$ cat config.mk
export PLATFORM = asap7
export DESIGN_NAME = wr_demux_2_32
export DESIGN_NICKNAME = d
export VERILOG_FILES = /design/src/rtl/wr_demux_2_32_pkg.sv /design/src/rtl/wr_window_decode.sv /design/src/rtl/wr_demux_2_32.sv
export SDC_FILE = /design/constraint.sdc
export NUM_CORES = 1
export LEC_CHECK = 0
export ABC_AREA = 0
export BUFFER_PORTS_ARGS = -buffer_cell BUFx4_ASAP7_75t_R
export CORE_AREA = 1.2 1.2 11.6 14.4
export CORNER = TC
export CTS_CLUSTER_SIZE = 16
export DETAILED_ROUTE_END_ITERATION = 8
export DIE_AREA = 0 0 12.8 15.6
export PLACE_DENSITY = 0.91
export SETUP_SLACK_MARGIN = 5.0
export SLEW_MARGIN = 20
export SYNTH_ARGS = -nofsm -noshare
export SYNTH_HDL_FRONTEND = slang
export SYNTH_SLANG_ARGS = --single-unit
export TNS_END_PERCENT = 30
$ cat constraint.sdc
# times in ps, capacitances in fF
create_clock -name clk -period 1025 [get_ports clk]
set_input_delay 0 -clock clk [delete_from_list [all_inputs] [get_ports clk]]
set_output_delay 0 -clock clk [all_outputs]
set_load 1 [all_outputs]
$ cat src/rtl/wr_demux_2_32_pkg.sv
// Shared definitions for the store-side two-slave steering unit:
// state encoding and the system memory-map windows.
package wr_demux_2_32_pkg;

  typedef enum logic [1:0] {
    ST_EMPTY = 2'd0,
    ST_HOLD0 = 2'd1,
    ST_HOLD1 = 2'd2,
    ST_ERR   = 2'd3
  } wr_state_e;

  localparam logic [31:0] DEF_BASE0 = 32'h0000_7F00;
  localparam logic [31:0] DEF_SIZE0 = 32'h0000_0010;
  localparam logic [31:0] DEF_BASE1 = 32'h0000_7F10;
  localparam logic [31:0] DEF_SIZE1 = 32'h0000_0010;

endpackage

$ cat src/rtl/wr_window_decode.sv
// Combinational address compare against two windows; also used by the
// read-side select. Offset follows window 0 when both (or neither) hit.
module wr_window_decode #(
  parameter logic [31:0] BASE0 = 32'h0000_7F00,
  parameter logic [31:0] SIZE0 = 32'h0000_0010,
  parameter logic [31:0] BASE1 = 32'h0000_7F10,
  parameter logic [31:0] SIZE1 = 32'h0000_0010
) (
  input  logic [31:0] addr,
  output logic        hit0,
  output logic        hit1,
  output logic [31:0] offset
);

  logic [31:0] off0, off1;

  // Compare via the offset so BASE+SIZE at the top of the map cannot overflow.
  assign off0   = addr - BASE0;
  assign off1   = addr - BASE1;
  assign hit0   = (addr >= BASE0) && (off0 < SIZE0);
  assign hit1   = (addr >= BASE1) && (off1 < SIZE1);
  assign offset = (!hit0 && hit1) ? off1 : off0;

endmodule

$ cat src/rtl/wr_demux_2_32.sv
// Store steering: one-entry holding register forwarding a CPU store to
// device 0, device 1, or absorbing it as an unmapped-address error.
module wr_demux_2_32
  import wr_demux_2_32_pkg::*;
#(
  parameter logic [31:0] BASE0 = DEF_BASE0,
  parameter logic [31:0] SIZE0 = DEF_SIZE0,
  parameter logic [31:0] BASE1 = DEF_BASE1,
  parameter logic [31:0] SIZE1 = DEF_SIZE1
) (
  input  logic        clk,
  input  logic        reset,
  input  logic        req_valid,
  output logic        req_ready,
  input  logic [31:0] req_addr,
  input  logic [31:0] req_wdata,
  input  logic [3:0]  req_be,
  output logic        dev0_valid,
  input  logic        dev0_ready,
  output logic        dev1_valid,
  input  logic        dev1_ready,
  output logic [31:0] dev_addr,
  output logic [31:0] dev_wdata,
  output logic [3:0]  dev_be,
  output logic        err_pulse,
  output logic [31:0] err_addr
);

  wr_state_e   state_q, state_d;
  logic [31:0] addr_q, addr_d;
  logic [31:0] wdata_q, wdata_d;
  logic [3:0]  be_q, be_d;
  logic [31:0] err_addr_q, err_addr_d;

  logic        hit0, hit1;
  logic [31:0] offset;
  logic        release_hold, accept;

  wr_window_decode #(
    .BASE0(BASE0), .SIZE0(SIZE0), .BASE1(BASE1), .SIZE1(SIZE1)
  ) u_decode (
    .addr   (req_addr),
    .hit0   (hit0),
    .hit1   (hit1),
    .offset (offset)
  );

  // Ready only looks at registered state and the selected device's ready,
  // so a draining slot can be refilled in the same cycle.
  always_comb begin
    release_hold = ((state_q == ST_HOLD0) && dev0_ready) ||
                   ((state_q == ST_HOLD1) && dev1_ready);
    req_ready    = (state_q == ST_EMPTY) || (state_q == ST_ERR) || release_hold;
    accept       = req_valid && req_ready;

    state_d    = state_q;
    addr_d     = addr_q;
    wdata_d    = wdata_q;
    be_d       = be_q;
    err_addr_d = err_addr_q;

    if (accept) begin
      addr_d  = offset;
      wdata_d = req_wdata;
      be_d    = req_be;
      if (hit0)      state_d = ST_HOLD0;
      else if (hit1) state_d = ST_HOLD1;
      else begin
        state_d    = ST_ERR;
        err_addr_d = req_addr;
      end
    end else if (release_hold || (state_q == ST_ERR)) begin
      state_d = ST_EMPTY;
    end
  end

  always_ff @(posedge clk) begin
    if (reset) begin
      state_q    <= ST_EMPTY;
      addr_q     <= '0;
      wdata_q    <= '0;
      be_q       <= '0;
      err_addr_q <= '0;
    end else begin
      state_q    <= state_d;
      addr_q     <= addr_d;
      wdata_q    <= wdata_d;
      be_q       <= be_d;
      err_addr_q <= err_addr_d;
    end
  end

  assign dev0_valid = (state_q == ST_HOLD0);
  assign dev1_valid = (state_q == ST_HOLD1);
  assign err_pulse  = (state_q == ST_ERR);
  assign dev_addr   = addr_q;
  assign dev_wdata  = wdata_q;
  assign dev_be     = be_q;
  assign err_addr   = err_addr_q;

endmodule

==> results of run 1 <==
cell families after synthesis:
group                     share of synthesized area [%]
AOI/OAI and AO/OA                                  24.0
xor gates and xnor gates                           3.84
and+or+nand+nor                                    20.5
buffers and inverters                              12.1
DFF                                                39.6
power by group through the flow:
stage / Combinational [mW] / Sequential, mW / Clock, mW
floorplan: 0.0469 / 0.139 / 0
global placement: 0.0745 / 0.139 / 0
detailed placement: 0.0758 / 0.139 / 0
CTS: 0.0875 / 0.135 / 0.0798
global route: 0.0934 / 0.135 / 0.0835
finish: 0.0900 / 0.135 / 0.0800
metrics by stage:
stage          total power, mW  cells  hold WS (ps)  cell area, µm²
2_1_floorplan            0.186    579          9.08            75.2
3_3_place_gp             0.214    810          40.1            92.2
3_5_place_dp             0.215    810          40.5            92.2
4_1_cts                  0.302    990         0.237             107
5_1_grt                  0.312   1004        0.0656             108
6_report                 0.305   1004          3.16             108
state kept, by name, indices dropped and copies added (netlist names):
name and flops:
dev_addr 32, dev_wdata 32, state_q 2, err_addr 32, dev_be 4
worst max-delay path, cell delays in order (launching register included):
cell and delay (ps):
DFFHQNx1 69, INVx1 18, OR3x1 37, AND2x2 26, NAND2x1 11, BUFx3 60
AO211x2 120, AOI211x1 46, BUFx2 31
Yosys cell counts, drive strengths merged:
cell type and count:
XNOR2 16, INV 118, NAND3 1, OR2 63, NOR2 30, OA211 65, AOI21 2, OAI21 12
AOI211 9, OAI22 1, XOR2 2, NOR3 3, OR3 15, AND2 10, AO21 5, AO211 2
AND5 2, AND3 12, AND4 4, AO32 1, BUF 43, NAND2 10, DFFHQN 102, AOI221 24
OR4 10, OA21 12, OR5 5
worst paths after layout:
kind | startpoint | end | slack [ps] | cells after the start
worst min-delay path | req_addr[8] | err_addr[8] | 3 | 5
worst min register to register | err_addr[8] | err_addr[8] | 53 | 1
worst max register to register | state_q[0] | err_addr[11] | 561 | 8
worst max-delay path | state_q[0] | err_addr[11] | 561 | 8
metal layers:
metal  GRT usage [%]  vias up  wire (µm)
M5              4.27        0        115
M1                 -     2567          -
M3              28.5      544       1160
M4              3.43      131        229
M7                 0        -          0
M2              25.0     3451        650
M6                 0        0          0
layout make-up:
class	count	area (µm²)
inverter	118	5.18
fill	509	26.0
multi-input combinational	316	36.4
clock inverter	3	0.539
timing repair buffer	356	31.1
tap	96	2.80
sequential	102	29.7
clock buffer	13	1.88
repair_timing:
action                                 CTS  global route
endpoints found under the hold margin   86            14
hold buffers                           164            14
resized for setup                        0             0
==> metrics.md, run 1 <==
| Metric | Value |
|---|---|
| Area grow syn2layout | `43.1%` |
| TritonCTS clock tree | `done` |
| Switching pwr | `about 0.084 mW` |
| Share of the synthesized area in the top cell type | `roughly two fifths` |
| Final hold violations | `0` |
| Sequential element share of the synthesized area | `around 40%` |
| Share of cells above drive strength 1 | `between 60% and 70%` |
| Core box area | `about 130 µm²` |
| HP Class | `in2reg` |
| Maximum VDD drop | `about 1.7 mV` |
| DIE AREA | `about 200 µm²` |
| Pins over their slew limit | `0` |
| Fmax | `roughly 2.2 GHz` |
| GP Congestion | `between 0.5 and 0.6` |
| First-pass GRT wire length | `approximately 3.3 mm` |
| Die height | `15.6 µm` |
| Clock power frac | `between 20% and 30%` |
| Power density over the cells | `2830 nW/µm²` |
| Place WS | `roughly 550 ps` |
| Detailed Route WL | `2.16 mm` |
| Commonest cells after routing, fill and taps aside | `BUFx4, BUFx2, INVx1` |
| Worst-Skew Late Latency | `67 ps` |
| Number of max-cap violations | `0` |
| Sw Share | `27.5%` |
| IO Count | `177` |
| Aggregate global-route resource usage | `about an eighth` |
| Post-Syn Area | `approximately 75 µm²` |
| Vias | `roughly 6.7k` |
| Row cnt | `48` |
| Count of cell types in the netlist | `35` |
| Clock sinks | `~100` |
| Sequential share of power | `between 40 and 50%` |
| Synth Warn # | `1` |
| Worst Setup Start Kind | `flip-flop` |
| Crit. End Element | `flip-flop` |
| Synthesized net count | `~650` |
| Status | `finished clean` |
| Clk pin slew, worst setup/hold paths | `33 ps` |
| Antenna Cells | `0` |
| Worst-margin pin slew | `approximately 240 ps` |
| Worst Path Required | `around 1100 ps` |
| Root Buffer | `BUFx4` |
| Relative slew slack | `between 20% and 30%` |
| Vias in the first global route | `about 6.5k` |
| Largest net degree at the start of global routing | `slightly above 80` |
| CTS buffer count | `9` |
| Fin crit share | `45.3%` |
| Crit Path Class | `reg2reg` |
| Internal power | `0.221 mW` |
| Die width | `between 10 and 15 µm` |
| Main area contributors after synthesis | `DFFHQNx1, OA211x2, OR2x2` |
| Router iterations before antenna repair | `4` |
| Starting Density | `56.3%` |
| Pleak | `approximately 94 nW` |
| Clk buf depth | `2` |
| HPWL after DPL | `1.34 mm` |
| Initial DRC Count | `~210` |
| Commonest non-fill, non-tap cell in the layout | `BUFx4` |
| Unrepaired setup endpoints after global routing | `no` |
| Min Tclk post-route | `roughly 460 ps` |
| GRT overflow | `0` |
| Layout Utilization | `between 80% and 90%` |
| Synth Instances | `approximately 580` |
| Drt wl/cell | `~2.1 µm` |
| Area leader, netlist | `DFFHQNx1` |
| Post-DRT Antenna Nets | `0` |
| Setup violators final | `0` |
| # nets final | `between 900 and 1k` |
| Number of synthesized register bits | `approximately 100` |
| Setup WS post-layout | `561 ps` |
| CP max FO | `64` |
| Setup TNS | `0 ps` |
| Clock Skew | `5.07 ps` |
| H-tree levels | `3` |
| I/O Buffers | `~180` |
| Via density | `about 6.7` |
| Remaining DRCs | `0` |
| Syn Area/Cell | `about 0.13 µm²` |
| Arr. time, crit path | `between 500 and 600 ps` |
| Combinational fraction of design power | `around 30%` |
| Post-CTS setup buffers | `0` |
Note: power is estimated with default switching activity, not from simulation.
==> run 2, diff against run 1 <==
--- a/config.mk
+++ b/config.mk
@@ -7,12 +7,12 @@
 export LEC_CHECK = 0
 export ABC_AREA = 0
 export BUFFER_PORTS_ARGS = -buffer_cell BUFx4_ASAP7_75t_R
-export CORE_AREA = 1.2 1.2 11.6 14.4
+export CORE_AREA = 1.2 1.2 12 14.9
 export CORNER = TC
 export CTS_CLUSTER_SIZE = 16
 export DETAILED_ROUTE_END_ITERATION = 8
-export DIE_AREA = 0 0 12.8 15.6
-export PLACE_DENSITY = 0.91
+export DIE_AREA = 0 0 13.2 16.1
+export PLACE_DENSITY = 0.86
 export SETUP_SLACK_MARGIN = 5.0
 export SLEW_MARGIN = 20
 export SYNTH_ARGS = -nofsm -noshare
==> constraint.sdc (replaced) <==
# times in ps, capacitances in fF
create_clock -name clk -period 430 [get_ports clk]
set_input_delay 0 -clock clk [delete_from_list [all_inputs] [get_ports clk]]
set_output_delay 0 -clock clk [all_outputs]
set_load 1 [all_outputs]
==> run 2 against run 1 <==
Against the previous run: clock power up 91%; flip-flop and latch count unchanged; total power is 120% higher; core utilization shrank 7.0 points; wire length fell by 6.6%; via count fell by 1.9%; sequential share of layout area increased by 0.25 points; critical endpoint is now err_addr[0]; highest routed layer unchanged.
==> metrics.md, run 2 (synthesis gave the netlist of run 1 again) <==
| Metric | Value |
|---|---|
| Via density | `6.56 (was 6.67)` |
| Setup TNS | `0 ps (unchanged)` |
| Clk buf depth | `2 (unchanged)` |
| DP Area | `92.9 µm² (was 92.2 µm²)` |
| Wire length on M3 | `1.04 mm (was 1.16 mm)` |
| CP max FO | `25 (was 64)` |
| CP max-delay cell | `OR4x2 (was AO211x2)` |
| Row cnt | `50 (was 48)` |
| WL M2 | `697 µm (was 650 µm)` |
| IO Count | `177 (unchanged)` |
| Remaining DRCs | `0 (unchanged)` |
| HPWL after DPL | `1.39 mm (was 1.34 mm)` |
| Worst Setup Start Kind | `input port (was flip-flop)` |
| Final hold violations | `0 (unchanged)` |
| Fmax | `roughly 2.9 GHz` |
| Filler cells | `677 (was 509)` |
| Root Buffer | `BUFx4 (unchanged)` |
| Place WS | `56.5 ps (was 549 ps)` |
| Antenna Cells | `0 (unchanged)` |
| Pleak | `93.5 nW (was 94.3 nW)` |
| Unrepaired setup endpoints after global routing | `no (unchanged)` |
| Final hold slack | `2.53 ps (was 3.16 ps)` |
| Power density over the cells | `6420 nW/µm² (was 2830 nW/µm²)` |
| Die width | `13.2 µm (was 12.8 µm)` |
| Die height | `16.1 µm (was 15.6 µm)` |
| Arr. time, crit path | `400 ps (was 530 ps)` |
| First-pass GRT wire length | `3.17 mm (was 3.30 mm)` |
| I/O Buffers | `176 (unchanged)` |
| Worst Path Required | `484 ps (was 1090 ps)` |
| Share of cells above drive strength 1 | `59.9% (was 60.2%)` |
| Worst-Skew Late Latency | `65 ps (was 67 ps)` |
| Crit Path Class | `in2reg (was reg2reg)` |
| TritonCTS clock tree | `done (unchanged)` |
| Post-DRT Antenna Nets | `0 (unchanged)` |
| Critical Path, Cell by Cell | `BUFx2 > BUFx4 > OR4x1 > OR4x2 > OA21x2 > OR3x1 > OR4x2 > AND2x4 > AOI221x1 > BUFx2 (was INVx1 > OR3x1 > AND2x2 > NAND2x1 > BUFx3 > AO211x2 > AOI211x1 > BUFx2)` |
| Multi-input logic area | `36.4 µm² (unchanged)` |
| Final Instance Area | `107 µm² (was 108 µm²)` |
| WP buf/inv | `3 (unchanged)` |
| Pins over their slew limit | `0 (unchanged)` |
| Setup WS post-layout | `84.0 ps (was 561 ps)` |
| FF/Latch Area | `29.7 µm² (unchanged)` |
| Post-CTS resize count | `0 (unchanged)` |
| Maximum VDD drop | `3.24 mV (was 1.67 mV)` |
| H-tree levels | `3 (unchanged)` |
| Worst-margin pin slew | `204 ps (was 244 ps)` |
| Initial DRC Count | `117 (was 205)` |
| GRT overflow | `0 (unchanged)` |
| Crit-path leading delay family | `simple AND/OR/NAND/NOR gates (was compound AO/OA/AOI/OAI gates)` |
| Min Tclk post-route | `between 300 and 400 ps` |
| Commonest cells after routing, fill and taps aside | `BUFx4, BUFx2, INVx1 (unchanged)` |
| Largest net degree at the start of global routing | `69 (was 83)` |
| Clk pin slew, worst setup/hold paths | `31 ps (was 33 ps)` |
| Final Non-Filler Cells | `1001 (was 1004)` |
| Detailed Route WL | `2.02 mm (was 2.16 mm)` |
| Vias in the first global route | `6361 (was 6489)` |
| Clock sinks | `102 (unchanged)` |
| Number of max-cap violations | `0 (unchanged)` |
| Pwr Total | `0.685 mW (was 0.305 mW)` |
| Commonest non-fill, non-tap cell in the layout | `BUFx4 (unchanged)` |
| Core box area | `145 µm² (was 134 µm²)` |
| CTS buffer count | `9 (unchanged)` |
| Placed insts | `819 (was 810)` |
| M4 wire len | `169 µm (was 229 µm)` |
| # nets final | `970 (was 976)` |
| Relative slew slack | `36.2% (was 23.8%)` |
| Layout Utilization | `73.5% (was 80.5%)` |
| Vias | `6563 (was 6693)` |
| Router iterations before antenna repair | `3 (was 4)` |
| Area grow syn2layout | `41.9% (was 43.1%)` |
| DIE AREA | `213 µm² (was 200 µm²)` |
| HP Class | `in2reg (unchanged)` |
| Crit. End Element | `flip-flop (unchanged)` |
| Status | `finished clean (unchanged)` |
| Aggregate global-route resource usage | `11.3% (was 12.7%)` |
| GP Congestion | `0.566 (was 0.554)` |
| Drt wl/cell | `2.01 µm (was 2.15 µm)` |
| Starting Density | `51.8% (was 56.3%)` |
| Fin crit share | `80.5%` |
| Critical Path Max Stage Delay | `60 ps (was 120 ps)` |
| Setup violators final | `0 (unchanged)` |
| Clock Skew | `3.64 ps (was 5.07 ps)` |
-- run 2: power by group --
part	total [mW]	switching, mW	internal [mW]
logic	0.211	0.0849	0.126
clock network	0.153	0.0964	0.0571
registers	0.321	0.0111	0.310
-- run 2: worst min-delay path, stage by stage --
cell      delay (ps)
BUFx2             15
BUFx4             28
INVx1              9
AND3x1            24
AOI211x1          11
-- run 2: cell type report --
cell class / instances / share of cell area [%]
clock inverters: 4 / 0.342
clock buffers: 11 / 1.16
inverters: 118 / 4.85
well taps: 100 / 2.73
repair buffers: 350 / 28.9
flip-flops and latches: 102 / 27.9
multi-input cells: 316 / 34.1
-- run 2: worst paths after layout --
| check | slack, ps | end | startpoint | cells past startpoint |
|---|---|---|---|---|
| worst max register to register | 96 | err_addr[26] | state_q[1] | 9 |
| worst min register to register | 54 | err_addr[8] | err_addr[8] | 1 |
| worst max-delay path | 84 | err_addr[0] | req_addr[20] | 10 |
| worst min-delay path | 3 | err_addr[4] | req_addr[4] | 5 |
-- run 2: routing by layer --
layer | share of wire (%) | track usage, % | up-vias
M4 | 8.4 | 2.43 | 113
M5 | 5.2 | 4.10 | 0
M3 | 52 | 24.9 | 454
M1 | - | - | 2554
M7 | 0 | 0 | -
M6 | 0 | 0 | 0
M2 | 35 | 23.2 | 3442
-- run 2: timing repair --
action,CTS,global route
endpoints found under the hold margin,86,6
hold buffers,161,6
setup buffers,0,0
==> run 3, diff against run 2 <==
==> constraint.sdc (replaced) <==
# times in ps, capacitances in fF
create_clock -name clk -period 320 [get_ports clk]
set_input_delay 0 -clock clk [delete_from_list [all_inputs] [get_ports clk]]
set_output_delay 0 -clock clk [all_outputs]
set_load 1 [all_outputs]
==> run 3 against run 2 <==
Against the previous run: combinational power is 43% higher; worst hold slack worse by 0.62 ps; register-to-register slack worse by 69 ps; first-iteration DRC count is 29% higher; clock skew is 1.4 ps higher; via count is 5.3% higher; wire length is 8.0% higher; non-clock buffer count is 63 higher; core utilization is 4.4 points higher; critical path type unchanged; largest cell class is now non-clock buffers.
==> metrics.md, run 3 (synthesis gave the netlist of run 1 again) <==
| Metric | Value |
|---|---|
| CTS buffer count | `9 (unchanged)` |
| Critical Path Max Stage Delay | `59 ps (was 60 ps)` |
| Aggregate global-route resource usage | `12.1% (was 11.3%)` |
| Unrepaired setup endpoints after global routing | `no (unchanged)` |
| Crit-path leading delay family | `simple AND/OR/NAND/NOR gates (unchanged)` |
| Share of cells above drive strength 1 | `62.6% (was 59.9%)` |
| First-pass GRT wire length | `3.40 mm (was 3.17 mm)` |
| Vias in the first global route | `6740 (was 6361)` |
| Worst-Skew Late Latency | `68 ps (was 65 ps)` |
| Largest net degree at the start of global routing | `69 (unchanged)` |
| WP buf/inv | `3 (unchanged)` |
| Worst-margin pin slew | `215 ps (was 204 ps)` |
| Final hold violations | `0 (unchanged)` |
| Via density | `6.49 (was 6.56)` |
| Min Tclk post-route | `between 300 and 400 ps` |
| Final Instance Area | `113 µm² (was 107 µm²)` |
| Wire length on M3 | `1.11 mm (was 1.04 mm)` |
| Vias | `6912 (was 6563)` |
| Fin crit share | `96.8%` |
| FF/Latch Area | `29.7 µm² (unchanged)` |
| Placed insts | `866 (was 819)` |
| Status | `finished clean (unchanged)` |
| Remaining DRCs | `0 (unchanged)` |
| H-tree levels | `3 (unchanged)` |
| HP Class | `in2reg (unchanged)` |
| Crit Path Class | `in2reg (unchanged)` |
| Crit. End Element | `flip-flop (unchanged)` |
| Busiest grt layer | `M3 (unchanged)` |
| Power density over the cells | `8650 nW/µm² (was 6420 nW/µm²)` |
| IO Count | `177 (unchanged)` |
| Worst Path Required | `375 ps (was 484 ps)` |
| Row cnt | `50 (unchanged)` |
| Fmax | `between 3 and 4 GHz` |
| Commonest non-fill, non-tap cell in the layout | `BUFx4 (unchanged)` |
| Detailed Route WL | `2.18 mm (was 2.02 mm)` |
| WL M2 | `734 µm (was 697 µm)` |
| Post-CTS resize count | `0 (unchanged)` |
| Clock sinks | `102 (unchanged)` |
| Post-DRT Antenna Nets | `0 (unchanged)` |
| Maximum VDD drop | `7.94 mV (was 3.24 mV)` |
| Final Non-Filler Cells | `1065 (was 1001)` |
| GP Congestion | `0.564 (was 0.566)` |
| Pins over their slew limit | `0 (unchanged)` |
| Clk pin slew, worst setup/hold paths | `32 ps (was 31 ps)` |
| Die width | `13.2 µm (unchanged)` |
| Setup violators final | `0 (unchanged)` |
| Drt wl/cell | `2.04 µm (was 2.01 µm)` |
| Pleak | `103 nW (was 93.5 nW)` |
| Commonest cells after routing, fill and taps aside | `BUFx4, BUFx2, INVx1 (unchanged)` |
| Antenna Cells | `0 (unchanged)` |
| Clock Skew | `5.04 ps (was 3.64 ps)` |
| Clk buf depth | `2 (unchanged)` |
| Core box area | `145 µm² (unchanged)` |
| Place WS | `-22.2 ps (was 56.5 ps)` |
| I/O Buffers | `176 (unchanged)` |
| CP max FO | `25 (unchanged)` |
| Initial DRC Count | `151 (was 117)` |
| Final hold slack | `1.91 ps (was 2.53 ps)` |
| Die height | `16.1 µm (unchanged)` |
| Root Buffer | `BUFx4 (unchanged)` |
| HPWL after DPL | `1.44 mm (was 1.39 mm)` |
| Multi-input logic area | `36.4 µm² (about the same)` |
| # nets final | `1033 (was 970)` |
| Global Route M2 Usage | `25.0% (was 23.2%)` |
| DIE AREA | `213 µm² (unchanged)` |
| Starting Density | `51.8% (unchanged)` |
| Arr. time, crit path | `365 ps (was 400 ps)` |
| Critical Path, Cell by Cell | `BUFx2 > BUFx4 > OR4x1 > OR4x2 > OA21x2 > OR4x1 > OR4x2 > AND2x4 > AOI221x1 > BUFx2 (was BUFx2 > BUFx4 > OR4x1 > OR4x2 > OA21x2 > OR3x1 > OR4x2 > AND2x4 > AOI221x1 > BUFx2)` |
| M4 wire len | `216 µm (was 169 µm)` |
| TritonCTS clock tree | `done (unchanged)` |
| Router iterations before antenna repair | `4 (was 3)` |
| M4 Track Usage GR | `3.18% (was 2.43%)` |
| DP Area | `97.4 µm² (was 92.9 µm²)` |
| Worst Setup Start Kind | `input port (unchanged)` |
| Filler cells | `587 (was 677)` |
| GRT overflow | `0 (unchanged)` |
| GRT M3 Usage | `26.1% (was 24.9%)` |
| CP max-delay cell | `OR4x2 (unchanged)` |
| Relative slew slack | `32.9% (was 36.2%)` |
| Area grow syn2layout | `50.3% (was 41.9%)` |
| Setup WS post-layout | `10.2 ps (was 84.0 ps)` |
| Number of max-cap violations | `0 (unchanged)` |
==> run 3: changes by cell type in the layout (fill, tap and decap cells not counted) <==
cell          delta
BUFx3           +45
BUFx2           +13
BUFx6f           +5
INVx3            -2
AND2x2           -1
AND2x4           +1
BUFx10           -1
BUFx24           +1
BUFx4f           -1
CKINVDCx6p67     +1
INVx5            +1
INVx6            +1
INVx8            +1
==> run 3: metal layers <==
metal	vias up	share of wire, %
M1	2681	-
M2	3556	34
M3	554	51
M4	121	9.9
M5	0	5.1
M6	0	0
M7	-	0
==> run 3: final cells by class <==
cell class | count | area share (%)
multi-input cells | 316 | 32.2
clock buffers | 10 | 1.20
clock inverters | 6 | 0.825
flip-flops and latches | 102 | 26.3
repair buffers | 413 | 32.3
well taps | 100 | 2.58
inverters | 118 | 4.58
==> run 3: final timing paths <==
path,startpoint,end,slack [ps],cells after the start
setup / recovery,req_addr[22],err_addr[26],10,10
hold / removal,req_wdata[26],dev_wdata[26],2,4
setup reg to reg,state_q[0],err_addr[31],27,8
hold reg to reg,err_addr[8],err_addr[8],53,1
==> run 3: per-stage QoR <==
step	utilization [%]	power, mW	setup TNS [ps]
floorplan	-	0.596	-262
global placement	67.1	0.697	-511
detailed placement	67.1	0.701	-637
CTS	77.1	0.972	0
global route	77.9	1.00	0
finish	77.9	0.978	0
==> run 3: what timing repair did <==
action	in CTS	in global routing
endpoints found under the setup margin	0	7
hold endpoints to repair	84	13
hold buffers	167	13
setup buffers	0	3
==> run 3: tightest hold or removal path, stage by stage <==
cell and delay, ps:
BUFx2 15, BUFx4 24, BUFx2 18, OA211x2 30
==> run 3: power breakdown <==
group | internal (mW) | switching (mW) | total [mW]
combinational | 0.181 | 0.119 | 0.301
clock | 0.0967 | 0.149 | 0.246
sequential | 0.416 | 0.0153 | 0.431
total | 0.694 | 0.284 | 0.978
